--- src/rtl/eq_pkg.sv ---
// Shared widths, FSM state encoding and gain-vector helper for the equalizer band scheduler.
package eq_pkg;

   localparam int NUM_BANDS = 8;
   localparam int SAMPLE_W  = 16;
   localparam int GAIN_W    = 5;
   localparam int BAND_W    = 3;
   localparam int GAINS_W   = NUM_BANDS * GAIN_W;
   localparam int PROD_W    = SAMPLE_W + GAIN_W + 1;
   localparam int ACC_W     = PROD_W + 3;

   localparam logic [BAND_W-1:0] LAST_BAND = BAND_W'(NUM_BANDS - 1);

   typedef enum logic [2:0] {
      IDLE,
      ISSUE,
      WAIT,
      ACC,
      DONE
   } state_t;

   function automatic logic [GAIN_W-1:0] gainSlice(input logic [GAINS_W-1:0] gains,
                                                   input logic [BAND_W-1:0]  band);
      return gains[int'(band) * GAIN_W +: GAIN_W];
   endfunction

endpackage

--- src/rtl/eq_saturate.sv ---
// Arithmetic right shift followed by a clamp from a wide signed value to a narrower signed range.
module eq_saturate #(
   parameter int IN_W  = 25,
   parameter int OUT_W = 16,
   parameter int SHIFT = 0
) (
   input  logic signed [IN_W-1:0]  i_value,
   output logic signed [OUT_W-1:0] o_value
);

   localparam logic signed [IN_W-1:0] MAX_V = {{(IN_W-OUT_W+1){1'b0}}, {(OUT_W-1){1'b1}}};
   localparam logic signed [IN_W-1:0] MIN_V = {{(IN_W-OUT_W+1){1'b1}}, {(OUT_W-1){1'b0}}};

   logic signed [IN_W-1:0] w_shifted;

   always_comb begin
      w_shifted = i_value >>> SHIFT;
      if (w_shifted > MAX_V) begin
         o_value = MAX_V[OUT_W-1:0];
      end else if (w_shifted < MIN_V) begin
         o_value = MIN_V[OUT_W-1:0];
      end else begin
         o_value = w_shifted[OUT_W-1:0];
      end
   end

endmodule

--- src/rtl/eq_band_scheduler.sv ---
// Time-shares one external FIR engine across all equalizer bands per input sample,
// weighting each band result by its gain and emitting one saturated output per frame.
module eq_band_scheduler
   import eq_pkg::*;
#(
   parameter int GAIN_SHIFT = 0
) (
   input  logic                       clk,
   input  logic                       rst,
   input  logic                       sample_valid,
   input  logic signed [SAMPLE_W-1:0] sample_in,
   input  logic [GAINS_W-1:0]         gain,
   output logic                       fir_start,
   output logic [BAND_W-1:0]          fir_band,
   output logic signed [SAMPLE_W-1:0] fir_sample,
   input  logic                       fir_done,
   input  logic signed [SAMPLE_W-1:0] fir_result,
   output logic signed [SAMPLE_W-1:0] out_sample,
   output logic                       out_valid,
   output logic                       busy,
   output logic                       overrun
);

   state_t                     r_state;
   state_t                     w_nextState;
   logic [BAND_W-1:0]          r_band;
   logic signed [SAMPLE_W-1:0] r_sample;
   logic signed [SAMPLE_W-1:0] r_outSample;
   logic [GAINS_W-1:0]         r_gainSnap;
   logic signed [PROD_W-1:0]   r_prod;
   logic signed [ACC_W-1:0]    r_acc;
   logic                       r_overrun;

   logic signed [PROD_W-1:0]   w_resExt;
   logic signed [PROD_W-1:0]   w_gainExt;
   logic signed [PROD_W-1:0]   w_prod;
   logic signed [ACC_W-1:0]    w_accSum;
   logic signed [SAMPLE_W-1:0] w_satOut;

   // Gain is unsigned, so it is zero-extended before the signed multiply.
   assign w_resExt  = {{(PROD_W-SAMPLE_W){fir_result[SAMPLE_W-1]}}, fir_result};
   assign w_gainExt = {{(PROD_W-GAIN_W){1'b0}}, gainSlice(r_gainSnap, r_band)};
   assign w_prod    = w_resExt * w_gainExt;
   assign w_accSum  = r_acc + {{(ACC_W-PROD_W){r_prod[PROD_W-1]}}, r_prod};

   eq_saturate #(
      .IN_W  (ACC_W),
      .OUT_W (SAMPLE_W),
      .SHIFT (GAIN_SHIFT)
   ) u_saturate (
      .i_value (w_accSum),
      .o_value (w_satOut)
   );

   always_ff @(posedge clk) begin
      if (rst) begin
         r_state <= IDLE;
      end else begin
         r_state <= w_nextState;
      end
   end

   always_comb begin
      w_nextState = r_state;
      case (r_state)
         IDLE:    if (sample_valid) w_nextState = ISSUE;
         ISSUE:   w_nextState = WAIT;
         WAIT:    if (fir_done) w_nextState = ACC;
         ACC:     w_nextState = (r_band == LAST_BAND) ? DONE : ISSUE;
         DONE:    w_nextState = IDLE;
         default: w_nextState = IDLE;
      endcase
   end

   // The output sample is taken from the final accumulate sum so it is ready in the DONE cycle.
   always_ff @(posedge clk) begin
      if (rst) begin
         r_band      <= '0;
         r_sample    <= '0;
         r_outSample <= '0;
         r_gainSnap  <= '0;
         r_prod      <= '0;
         r_acc       <= '0;
         r_overrun   <= 1'b0;
      end else begin
         if (sample_valid && (r_state != IDLE)) begin
            r_overrun <= 1'b1;
         end
         case (r_state)
            IDLE: begin
               if (sample_valid) begin
                  r_sample   <= sample_in;
                  r_gainSnap <= gain;
                  r_acc      <= '0;
                  r_band     <= '0;
               end
            end
            WAIT: begin
               if (fir_done) begin
                  r_prod <= w_prod;
               end
            end
            ACC: begin
               r_acc <= w_accSum;
               if (r_band == LAST_BAND) begin
                  r_outSample <= w_satOut;
               end else begin
                  r_band <= r_band + 1'b1;
               end
            end
            default: ;
         endcase
      end
   end

   assign fir_start  = (r_state == ISSUE);
   assign fir_band   = r_band;
   assign fir_sample = r_sample;
   assign out_sample = r_outSample;
   assign out_valid  = (r_state == DONE);
   assign busy       = (r_state != IDLE);
   assign overrun    = r_overrun;

endmodule

--- config.mk ---
export PLATFORM = asap7
export DESIGN_NAME = eq_band_scheduler
export DESIGN_NICKNAME = d
export VERILOG_FILES = /design/src/rtl/eq_pkg.sv /design/src/rtl/eq_saturate.sv /design/src/rtl/eq_band_scheduler.sv
export SDC_FILE = /design/constraint.sdc
export NUM_CORES = 1
export LEC_CHECK = 0
export BUFFER_PORTS_ARGS = -buffer_cell BUFx2_ASAP7_75t_R
export CAP_MARGIN = 20
export CORE_MARGIN = 1
export CORE_UTILIZATION = 54
export CORNER = TC
export DETAILED_ROUTE_END_ITERATION = 16
export PLACE_DENSITY = 0.79
export SETUP_SLACK_MARGIN = 40.0
export SYNTH_ARGS = -nofsm -noshare
export SYNTH_HDL_FRONTEND = slang
export SYNTH_SLANG_ARGS = --single-unit
export TNS_END_PERCENT = 1
--- constraint.sdc ---
# times in ps, capacitances in fF
create_clock -name clk -period 797 [get_ports clk]
set_clock_uncertainty 15 [all_clocks]
set_input_delay 79.7 -clock clk [delete_from_list [all_inputs] [get_ports clk]]
set_output_delay 79.7 -clock clk [all_outputs]
set_load 0.5 [all_outputs]
## After elaboration in Yosys (flattened, before gate mapping)

Index checks and enable logic that the tools add are counted.

| operators by class | value |
|---|---|
| add/sub/neg operators | 2 |
| multiply operators | 2 |
| divide/modulo/power cells | 0 |
| order comparisons | 2 |
| eq/ne operators | 8 |
| shift operators | 1 |
| mux-type cells | 11 |
| bitwise logic cells | 0 |
| reductions and logical operators | 10 |

Operators with widths:

| kind | count |
|---|---|
| 25-bit one-hot mux with 2 select lines | 1 |
| 40-bit by 7-bit variable part select with 5-bit output | 1 |
| 16-bit 2-to-1 mux | 2 |
| 25-bit adder | 1 |
| 25-bit by 16-bit greater-than comparator with 1-bit output (second input constant) | 1 |
| 25-bit by 16-bit less-than comparator with 1-bit output (second input constant) | 1 |
| 25-bit 2-to-1 mux | 1 |
| 16-bit by 6-bit multiplier with 22-bit output | 1 |
| 3-bit 2-to-1 mux | 5 |
| 3-bit one-hot mux with 4 select lines | 1 |
| 2-bit AND reduction | 5 |
| 3-bit by 2-bit equality test with 1-bit output (second input constant) | 2 |
| 3-bit equality test (second input constant) | 2 |
| 3-bit by 3-bit multiplier with 6-bit output (second input constant) | 1 |
| 2-bit != test (second input constant) | 3 |
| 3-bit one-hot mux with 2 select lines | 1 |
| 3-bit by 1-bit adder with 3-bit output (second input constant) | 1 |
| 3-bit by 1-bit equality test with 1-bit output (second input constant) | 1 |
| 3-bit zero test | 1 |
| 3-bit AND reduction | 1 |
| 3-bit nonzero test | 1 |
| 2-bit nonzero test | 1 |
| 1-bit logical AND | 1 |

| storage, ports and cells | value |
|---|---|
| bits in registers | 126 |
| latch bits | 0 |
| memory bits (writable) | 0 |
| memory bits (read-only) | 0 |
| input port bits | 76 |
| word-level logic and storage cells | 44 |
| memories | 0 |

## Logic depth before layout (Yosys ltp)

Gate-level depths: netlist (run 1).

| logic depth | value |
|---|---|
| word-level depth | 4 |
| gate-level depth with buffers | 27 |

## Modules after synthesis

A second synthesis (run 1) with hierarchy kept.

| unflattened totals | value |
|---|---|
| cells, all modules | 1174 |
| area, all modules | 143.759 µm² |

By module, submodules not included:

| module | instances | cells each | area an instance (µm²) | seq. area each (µm²) |
|---|---|---|---|---|
| eq_band_scheduler | 1 | 1115 | 137.314 | 36.450 |
| eq_saturate | 1 | 59 | 6.444 | 0.000 |

## Worst setup path after synthesis (run 1)

No wires, ideal clock.

| timing | value |
|---|---|
| kind | reg2reg |
| from | register r_band[0] (netlist: fir_band[0]) |
| to | register r_prod[19] |
| setup time | 17.2 ps |
| arrival | 836.9 ps |
| data required time | 764.8 ps |
| setup slack | -72.2 ps |
| stages on the path, launching flop included | 26 |
| cells stage by stage | DFFHQNx1 BUFx6f BUFx6f BUFx4f OA211x2 OR3x1 BUFx2 AND3x1 FAx1 XOR2x2 FAx1 INVx1 FAx1 AOI22x1 AO221x1 AO21x1 AND3x1 OR3x1 AO222x2 AOI221x1 OR4x1 MAJx2 MAJx2 XNOR2x1 AO21x1 AND2x2 |

| on the way | value |
|---|---|
| word-level cells in the longest chain between the ends | 3 |

Ends and longest elaborated chain:

| what | RTL line | text |
|---|---|---|
| from (decl) | eq_band_scheduler.sv:26 | `logic [BAND_W-1:0] r_band;` |
| from (signal assigned) | eq_band_scheduler.sv:108 | `r_band <= r_band + 1'b1;` |
| 3-bit by 3-bit multiplier with 6-bit output | eq_pkg.sv:24 | `return gains[int'(band) * GAIN_W +: GAIN_W];` |
| 40-bit by 7-bit variable part select with 5-bit output | eq_pkg.sv:24 |  |
| 16-bit by 6-bit multiplier with 22-bit output | eq_band_scheduler.sv:43 | `assign w_prod = w_resExt * w_gainExt;` |
| to (signal assigned) | eq_band_scheduler.sv:100 | `r_prod <= w_prod;` |
| to (decl) | eq_band_scheduler.sv:30 | `logic signed [PROD_W-1:0] r_prod;` |

No other way between the ends.
A chain may end at the register's enable or synchronous reset.

## Worst setup path in the final report (run 1)

Ends and elaborated chain as after synthesis.

==> results of run 1 <==
==> flip-flops by register name (all words and copies together), names as in the netlist <==
name,cells
overrun,1
r_state,3
fir_band,3
fir_sample,16
r_prod,21
r_acc,25
r_gainSnap,40
out_sample,16
==> power by group <==
group | switching, mW | internal, mW
combinational | 0.184 | 0.198
clock | 0.0955 | 0.137
sequential | 0.0137 | 0.213
total | 0.293 | 0.548
==> final cells by class <==
| class | count | area [sq um] | share of cell area (%) |
|---|---|---|---|
| Timing Repair Buffer | 179 | 14.6 | 9.09 |
| Inverter | 148 | 6.53 | 4.08 |
| Multi-Input combinational cell | 790 | 92.0 | 57.5 |
| Clock buffer | 21 | 4.75 | 2.97 |
| Tap cell | 118 | 3.44 | 2.15 |
| Sequential cell | 125 | 36.5 | 22.8 |
| Clock inverter | 11 | 2.38 | 1.48 |
==> Yosys cell counts, drive strengths merged, types with 3 or more instances <==
cell	count
OR5	4
AND4	6
OR4	3
AO21	26
INV	148
FA	45
NOR2	19
AOI21	27
AOI221	16
AOI211	3
OAI21	4
MAJ	42
OR3	46
OA211	93
DFFHQN	125
AND3	74
BUF	70
NAND2	137
OAI22	4
AND2	37
OA21	32
AOI22	3
XOR2	44
XNOR2	56
OR2	54
==> through the flow <==
stage / util, % / power, mW
after floorplan: - / 0.552
after global placement: 59.0 / 0.599
after detailed placement: 59.0 / 0.604
after CTS: 62.5 / 0.838
after global routing: 62.7 / 0.868
final: 62.7 / 0.842
==> logic make-up (layout without fill, tap and decap cells) <==
family	Yosys count	after routing	share of synthesized area, %
and+or+nand+nor	385	385	24.5
AOI/OAI and AO/OA	218	218	18.9
buffers and inverters	218	359	8.55
DFF	125	125	26.1
xor gates and xnor gates	100	100	11.5
adders and majority gates	87	87	10.5
==> worst min path at each step <==
stage | start | end | slack (ps) | cells after the start
after global routing | gain[30] | r_gainSnap[30] | 4 | 2
after CTS | gain[21] | r_gainSnap[21] | 8 | 2
after detailed placement | out_sample[10] | out_sample[10] | 45 | 1
after global placement | out_sample[12] | out_sample[12] | 46 | 1
after floorplan | out_sample[1] | out_sample[1] | 43 | 1
final | gain[21] | r_gainSnap[21] | 7 | 2
==> what timing repair did <==
item | CTS | global route
setup endpoints to repair | 5 | 9
setup buffers | 10 | 3
pin swaps | 24 | 11
hold buffers | 0 | 0
gates cloned | 2 | 0
gates resized for setup | 16 | 1
==> per-layer routing <==
metal | wire length [um] | global-route usage, % | vias up
M2 | 999 | 22.6 | 5437
M5 | 92 | 2.30 | 2
M6 | 0 | 0 | 0
M1 | - | - | 3922
M4 | 241 | 3.10 | 100
M7 | 0 | 0 | -
M3 | 1340 | 20.4 | 522
==> impl_metrics.tcl, run 1 <==
set metrics [dict create \
    fin_area_sq_um 160 \
    synth.net_count 1254 \
    post-place-ws_ps -45.5 \
    yosysTopAreaCell "DFFHQNx1" \
    synthCells 1133 \
    core.rowCount 59 \
    crit_fanout 10 \
    post_route_cells_drive_above_1_share_pct 45.2 \
    min_period_ps 840 \
    slew_viol_final 0 \
    outcome "complete, but fails checks" \
    num_vias 9983 \
    endpoint_kind "flip-flop" \
    hp-class "input port to flip-flop" \
    path_clk_slew_ps 19 \
    finalSetupTns_ps -66.8 \
    regToRegStartpoint "fir_band[0]" \
    timing.rr.end "r_prod[19]" \
    dieArea_sq_um 327 \
    failed_checks "negative setup slack" \
    cp-startpoint "fir_band[0]" \
    routed_via_density 7.17 \
    crit_cells 26 \
    fin_ws_ps -42.6 \
    rsz0062_at_grt "yes" \
    synth_top_cells_by_area "DFFHQNx1, NAND2x1, OA211x2" \
    worstMarginPinSlew_ps 279 \
    fin_crit_sh_pct 105 \
    io_buffers 114 \
    gp_congestion 0.579 \
    reg2reg_depth 26 \
    place_area_sq_um 151 \
    async_reset_ff_share_pct 0 \
    antenna-diode-count 0 \
    dr.first_iter.drc_count 193 \
    fillCellCount 1294 \
    coreArea_sq_um 255 \
    hold_viol_final 0 \
    synthFlopType "DFFHQNx1" \
    grt_pass1_wl_mm 4.37 \
    place_inst 1345 \
    r2r_setup_slack_ps -43 \
    p_leak_nw 153 \
    final_cells 1392 \
    finalSetupViolCount 3 \
    holdWs_ps 6.97 \
    crit_buf_inv 6 \
    cts_root_buffer "BUFx4" \
    critical_path_required_ps 860 \
    yosysWarnings 1 \
    synth.top_cell.area_share_pct 26.1 \
    ys_seq_area_share_pct 26.1 \
    grt_util_all_layers_pct 9.92 \
    nets 1382 \
    dpl.hpwl_mm 1.99 \
    start_kind "flip-flop" \
    syn-cell-area_sq_um 140 \
    synthToLayoutAreaGrowth_pct 14.5 \
    endpoint "r_prod[19]" \
    maxCapViolations 0 \
    dieWidth_um 18.1 \
    grt_max_degree 83 \
    syn_area_per_cell_sq_um 0.123 \
    fmax_ghz 1.19 \
    h-tree-depth 4 \
    drt_wl_total_mm 2.67 \
    dr.pass1.iters 4 \
    start_util_pct 54.7 \
    cts_sinks 125 \
    peakVddDrop_mv 2.74 \
    cp_slowest_cell "FAx1" \
    crit_arrival_ps 903 \
    path_delay_family "adder cells" \
    layout_commonest_cell "INVx1" \
    power_density_nw_per_um2 5260 \
    first_global_vias 9454 \
    tritoncts "done" \
    critical-path-max-stage-delay_ps 71 \
    die_h_um 18.1 \
    routedWlPerCell_um 1.92 \
    pin_count 115 \
    crit_type "flip-flop to flip-flop" \
    drc 0 \
    clock_latency_ps 88 \
    synth_cell_type_count 41 \
    clockBufferDepth 2 \
    synth_seq_cells 125 \
    ant_nets 0 \
    cts_buffers 17 \
    mostFrequentLayoutCells "INVx1, NAND2x1, DFFHQNx1" \
    globalRouteOverflowTotal 0 \
    slew_headroom_pct 12.7 \
]
(Power assumes the default switching activity.)
==> run 2: changes to the inputs <==
Settings changed: BUFFER_PORTS_ARGS -buffer_cell BUFx2_ASAP7_75t_R to -buffer_cell BUFx3_ASAP7_75t_R.
==> run 2 against run 1 <==
Count of clock-buffer cells in the layout unchanged. Register-to-register slack improved by 19 ps. Sequential share of layout area decreased by 0.059 points. Critical path depth unchanged. The run still ends with negative setup slack unresolved. Sequential power about the same.
==> impl_metrics.tcl, run 2 (synthesized netlist as in run 1, its figures left out) <==
set metrics [dict create \
    synthToLayoutAreaGrowth_pct 14.8 \
    antenna-diode-count 0 \
    maxCapViolations 0 \
    crit_type "flip-flop to flip-flop" \
    failed_checks "negative setup slack" \
    num_vias 9904 \
    peakVddDrop_mv 2.79 \
    slew_headroom_pct 13.1 \
    min_period_ps 820 \
    fmax_ghz 1.22 \
    ant_nets 0 \
    combPwrFrac_pct 46.1 \
    largest_reg_flops 40 \
    io_buffers 114 \
    p_clk_share_pct 27.0 \
    dieArea_sq_um 327 \
    dr.pass1.iters 4 \
    dpl.hpwl_mm 1.98 \
    reg.largest.list "r_gainSnap (40), r_acc (25), r_prod (21)" \
    core.rowCount 59 \
    tritoncts "done" \
    cell_internal_pwr_uw 551 \
    cp-startpoint "fir_band[0]" \
    drc 0 \
    reg2reg_depth 26 \
    final_cells 1385 \
    outcome "complete, but fails checks" \
    power_uw 843 \
    switching_share_pct 34.6 \
    pin_count 115 \
    start_util_pct 54.7 \
    coreArea_sq_um 255 \
    cts_sinks 125 \
    hp-class "input port to flip-flop" \
    gp_congestion 0.553 \
    finalSetupTns_ps -23.2 \
    hold_viol_final 0 \
    cts_buffers 17 \
    grt_util_all_layers_pct 9.77 \
    wl_m4_um 207 \
    grt_pass1_wl_mm 4.31 \
    slew_viol_final 0 \
    clock_latency_ps 88 \
    r2r_setup_slack_ps -23 \
    path_clk_slew_ps 20 \
    switching_power_uw 291 \
    crit_fanout 33 \
    worstMarginPinSlew_ps 278 \
    nets 1375 \
    post-place-ws_ps -42.8 \
    regMostFlops "r_gainSnap" \
    dieWidth_um 18.1 \
    rsz0062_at_grt "yes" \
    mostFrequentLayoutCells "BUFx3, INVx1, NAND2x1" \
    endpoint "r_prod[19]" \
    m2Wirelength_mm 1.01 \
    crit_arrival_ps 882 \
    finalSetupViolCount 1 \
    clockBufferDepth 2 \
    die_h_um 18.1 \
    critical_path_required_ps 859 \
    fin_ws_ps -23.2 \
    post_route_cells_drive_above_1_share_pct 44.9 \
    cts_root_buffer "BUFx4" \
    grt_max_degree 83 \
    endpoint_kind "flip-flop" \
    p_leak_nw 158 \
    wl_m3_mm 1.31 \
    first_global_vias 9311 \
    start_kind "flip-flop" \
    routed_via_density 7.15 \
    place_inst 1343 \
    power_density_nw_per_um2 5250 \
    fillCellCount 1281 \
    drt_wl_total_mm 2.61 \
    utilization_pct 62.9 \
    dr.first_iter.drc_count 201 \
    h-tree-depth 4 \
    timing.rr.end "r_prod[19]" \
    layout_commonest_cell "BUFx3" \
    pwr-share-seq_pct 26.9 \
    globalRouteOverflowTotal 0 \
    routedWlPerCell_um 1.88 \
    fin_crit_sh_pct 103 \
    regToRegStartpoint "fir_band[0]" \
]
## run 2: cell count changes in the layout (fill, tap and decap cells not counted), sizes merged
cell / delta
CKINVDC: -2
INV: +2
BUF: -7
## run 2: routing by layer
layer	up-vias	global-route usage [%]	part of all wire [%]
M1	3905	-	-
M4	81	2.77	7.9
M6	0	0	0
M2	5452	22.9	39
M5	0	2.03	3.0
M3	466	19.9	50
M7	-	0	0
## run 2: per-stage QoR
step	hold slack (ps)	instance area (sq um)
3_5_place_dp	46.5	153
4_1_cts	1.07	160
5_1_grt	2.10	161
3_3_place_gp	46.3	153
6_report	5.56	161
2_1_floorplan	43.3	140
## run 2: power by group through the flow
| stage | combinational, mW | clock [mW] | sequential, mW |
|---|---|---|---|
| 6_report | 0.388 | 0.228 | 0.227 |
| 5_1_grt | 0.407 | 0.235 | 0.227 |
| 4_1_cts | 0.388 | 0.228 | 0.227 |
| 3_5_place_dp | 0.377 | 0 | 0.233 |
| 3_3_place_gp | 0.373 | 0 | 0.233 |
| 2_1_floorplan | 0.322 | 0 | 0.229 |
## run 2: area by class of cell
class                   count  area, sq um  share of cell area, %
repair buffers            172         15.9                   9.88
well taps                 118         3.44                   2.14
clock inverters            11         1.92                   1.20
flip-flops and latches    125         36.5                   22.7
clock buffers              21         4.65                   2.90
inverters                 148         6.53                   4.07
multi-input cells         790         91.7                   57.1
## run 2: what timing repair did
action,CTS,global route
resized for setup,10,0
setup buffers,7,3
endpoints found under the setup margin,5,6
hold buffers,0,0
pin swaps,17,11
## run 2: worst min-delay path by stage
stage                   startpoint              to  depth (start not counted)
finish                    gain[22]  r_gainSnap[22]                          2
global route              gain[22]  r_gainSnap[22]                          2
floorplan            out_sample[1]   out_sample[1]                          1
detailed placement   out_sample[3]   out_sample[3]                          1
CTS                       gain[12]  r_gainSnap[12]                          2
global placement    out_sample[10]  out_sample[10]                          1
## run 2: critical path, stage by stage (launching register included)
cell,delay (ps)
DFFHQNx1,54
BUFx10,34
NAND2x1,12
OA211x2,35
OR3x1,35
BUFx6f,23
BUFx12f,18
AND3x1,21
FAx1,46
INVx1,20
FAx1,39
INVx1,18
FAx1,68
BUFx3,28
OAI22x1,12
AO221x1,30
AO21x1,22
AND3x1,31
AO21x1,27
AO222x2,30
AOI221x1,17
OR4x1,44
MAJx2,31
MAJx2,30
XNOR2x1,21
AO21x1,20
AND2x2,19
==> run 3: changes to the inputs <==
Settings changed: PLACE_DENSITY 0.79 to 0.82, REMOVE_ABC_BUFFERS set to 1.
==> run 3 against run 2 <==
Count of clock-buffer cells in the layout did not move. Critical endpoint unchanged. Final cell count increased by 2.2%. The flow finishes with violations (max-slew violations, negative setup slack). Critical path type unchanged. Die area is the same. Total power increased by 3.1%. Setup slack got worse by 0.20 ps.
==> impl_metrics.tcl, run 3 (synthesized netlist as in run 1, its figures left out) <==
set metrics [dict create \
    outcome "complete, but fails checks" \
    failed_checks "max-slew violations, negative setup slack" \
    r2r_setup_slack_ps -23 \
    first_global_vias 9491 \
    timing.rr.end "r_prod[19]" \
    critical-path-max-stage-delay_ps 70 \
    drc 0 \
    maxCapViolations 0 \
    clockBufferDepth 2 \
    crit_buf_inv 3 \
    hp-class "input port to flip-flop" \
    h-tree-depth 4 \
    dieWidth_um 18.1 \
    slew_headroom_pct -3.86 \
    cp-startpoint "fir_band[0]" \
    m2Wirelength_um 960 \
    cts_root_buffer "BUFx4" \
    dieArea_sq_um 327 \
    regMostFlops "r_gainSnap" \
    num_vias 10067 \
    nets 1406 \
    cts_buffers 17 \
    critical_path_required_ps 858 \
    grt_pass1_wl_mm 4.33 \
    cts_sinks 125 \
    fin_ws_ps -23.4 \
    crit_fanout 8 \
    dr.pass1.iters 4 \
    hold_viol_final 0 \
    fmax_ghz 1.22 \
    peakVddDrop_mv 3.57 \
    routed_via_density 7.11 \
    rsz0062_at_grt "yes" \
    die_h_um 18.1 \
    tritoncts "done" \
    cp_slowest_cell "FAx1" \
    mostFrequentLayoutCells "BUFx3, INVx1, NAND2x1" \
    fin_crit_sh_pct 103 \
    grt_util_all_layers_pct 9.85 \
    dpl.hpwl_mm 1.97 \
    regToRegStartpoint "fir_band[0]" \
    clock_latency_ps 85 \
    post_route_cells_drive_above_1_share_pct 46.0 \
    coreArea_sq_um 255 \
    finalSetupViolCount 1 \
    wl_m4_um 227 \
    gp_congestion 0.570 \
    cp_cell_sequence "BUFx10 > NAND2x1 > OA211x2 > OR3x1 > AND3x1 > FAx1 > XOR2x2 > FAx1 > BUFx3 > INVx2 > FAx1 > AOI22x1 > AO221x1 > AO21x1 > AND3x1 > AO21x1 > AO222x2 > AOI221x1 > OR4x1 > MAJx2 > MAJx2 > XNOR2x1 > AO21x1 > AND2x2" \
    worstMarginPinSlew_ps 332 \
    ant_nets 0 \
    min_period_ps 820 \
    routedWlPerCell_um 1.84 \
    grt_max_degree 83 \
    endpoint "r_prod[19]" \
    crit_type "flip-flop to flip-flop" \
    drt_wl_total_mm 2.61 \
    slew_viol_final 41 \
    path_delay_family "adder cells" \
    p_leak_nw 162 \
    globalRouteOverflowTotal 0 \
    fin_area_sq_um 164 \
    reg.largest.list "r_gainSnap (40), r_acc (25), r_prod (21)" \
    place_area_sq_um 154 \
    start_kind "flip-flop" \
    synthToLayoutAreaGrowth_pct 17.2 \
    reg2reg_depth 24 \
    place_inst 1364 \
    core.rowCount 59 \
    io_buffers 114 \
    crit_arrival_ps 882 \
    crit_cells 24 \
    largest_reg_flops 40 \
    final_cells 1416 \
    antenna-diode-count 0 \
    layout_commonest_cell "BUFx3" \
    dr.first_iter.drc_count 322 \
    endpoint_kind "flip-flop" \
    utilization_pct 64.2 \
    start_util_pct 54.7 \
    wl_m3_mm 1.36 \
    pin_count 115 \
    path_clk_slew_ps 17 \
    power_density_nw_per_um2 5300 \
]
[run 3: stage by stage]
step           hold slack, ps  power [mW]  worst slack [ps]  setup TNS (ps)
2_1_floorplan            42.8       0.542              -158            -610
3_3_place_gp             46.0       0.612             -41.6           -44.6
3_5_place_dp             46.3       0.617             -54.9           -72.5
4_1_cts                  5.94       0.867             -21.5           -21.5
5_1_grt                  4.20       0.895             -51.3           -70.6
6_report                 10.3       0.869             -23.4           -23.4
[run 3: layer usage]
| layer | global-route usage (%) | share of wire, % | vias up |
|---|---|---|---|
| M7 | 0 | 0 | - |
| M6 | 0 | 0 | 2 |
| M5 | 1.89 | 2.2 | 2 |
| M4 | 3.29 | 8.7 | 58 |
| M3 | 20.7 | 52 | 482 |
| M2 | 21.9 | 37 | 5555 |
| M1 | - | - | 3968 |
[run 3: cell type report]
cell class                      count  area, sq um
Tap cell                          118         3.44
Clock inverter                     11         2.48
Multi-Input combinational cell    790         91.7
Clock buffer                       21         5.12
Sequential cell                   125         36.5
Fill cell                        1238         91.5
Inverter                          148         6.53
Timing Repair Buffer              203         18.2
[run 3: worst min-delay path by stage]
stage | slack, ps | cells past startpoint | from | to
final | 10 | 2 | gain[13] | r_gainSnap[13]
after global routing | 4 | 2 | gain[13] | r_gainSnap[13]
after CTS | 6 | 2 | gain[13] | r_gainSnap[13]
after detailed placement | 46 | 1 | out_sample[13] | out_sample[13]
after global placement | 46 | 1 | out_sample[8] | out_sample[8]
after floorplan | 43 | 1 | out_sample[0] | out_sample[0]
[run 3: repair_timing]
action,4_1_cts,5_1_grt
resized for setup,13,3
gates cloned,2,0
hold endpoints to repair,6,0
setup buffers,15,2
hold buffers,1,0
pin swaps,24,14
endpoints found under the setup margin,5,8
[run 3: worst register-to-register path, delay by kind of cell, from the launching register on]
family	cells	stage delay, ps
DFF	1	67
buffers and inverters	3	69
AOI/OAI and AO/OA	8	210
and+or+nand+nor	6	172
adders and majority gates	5	219
xor gates and xnor gates	2	62
[run 3: report_power, final]
part | switching, mW | internal, mW | total (mW)
combinational | 0.188 | 0.214 | 0.402
sequential | 0.0133 | 0.213 | 0.226
clock | 0.0940 | 0.147 | 0.241
total | 0.295 | 0.574 | 0.869
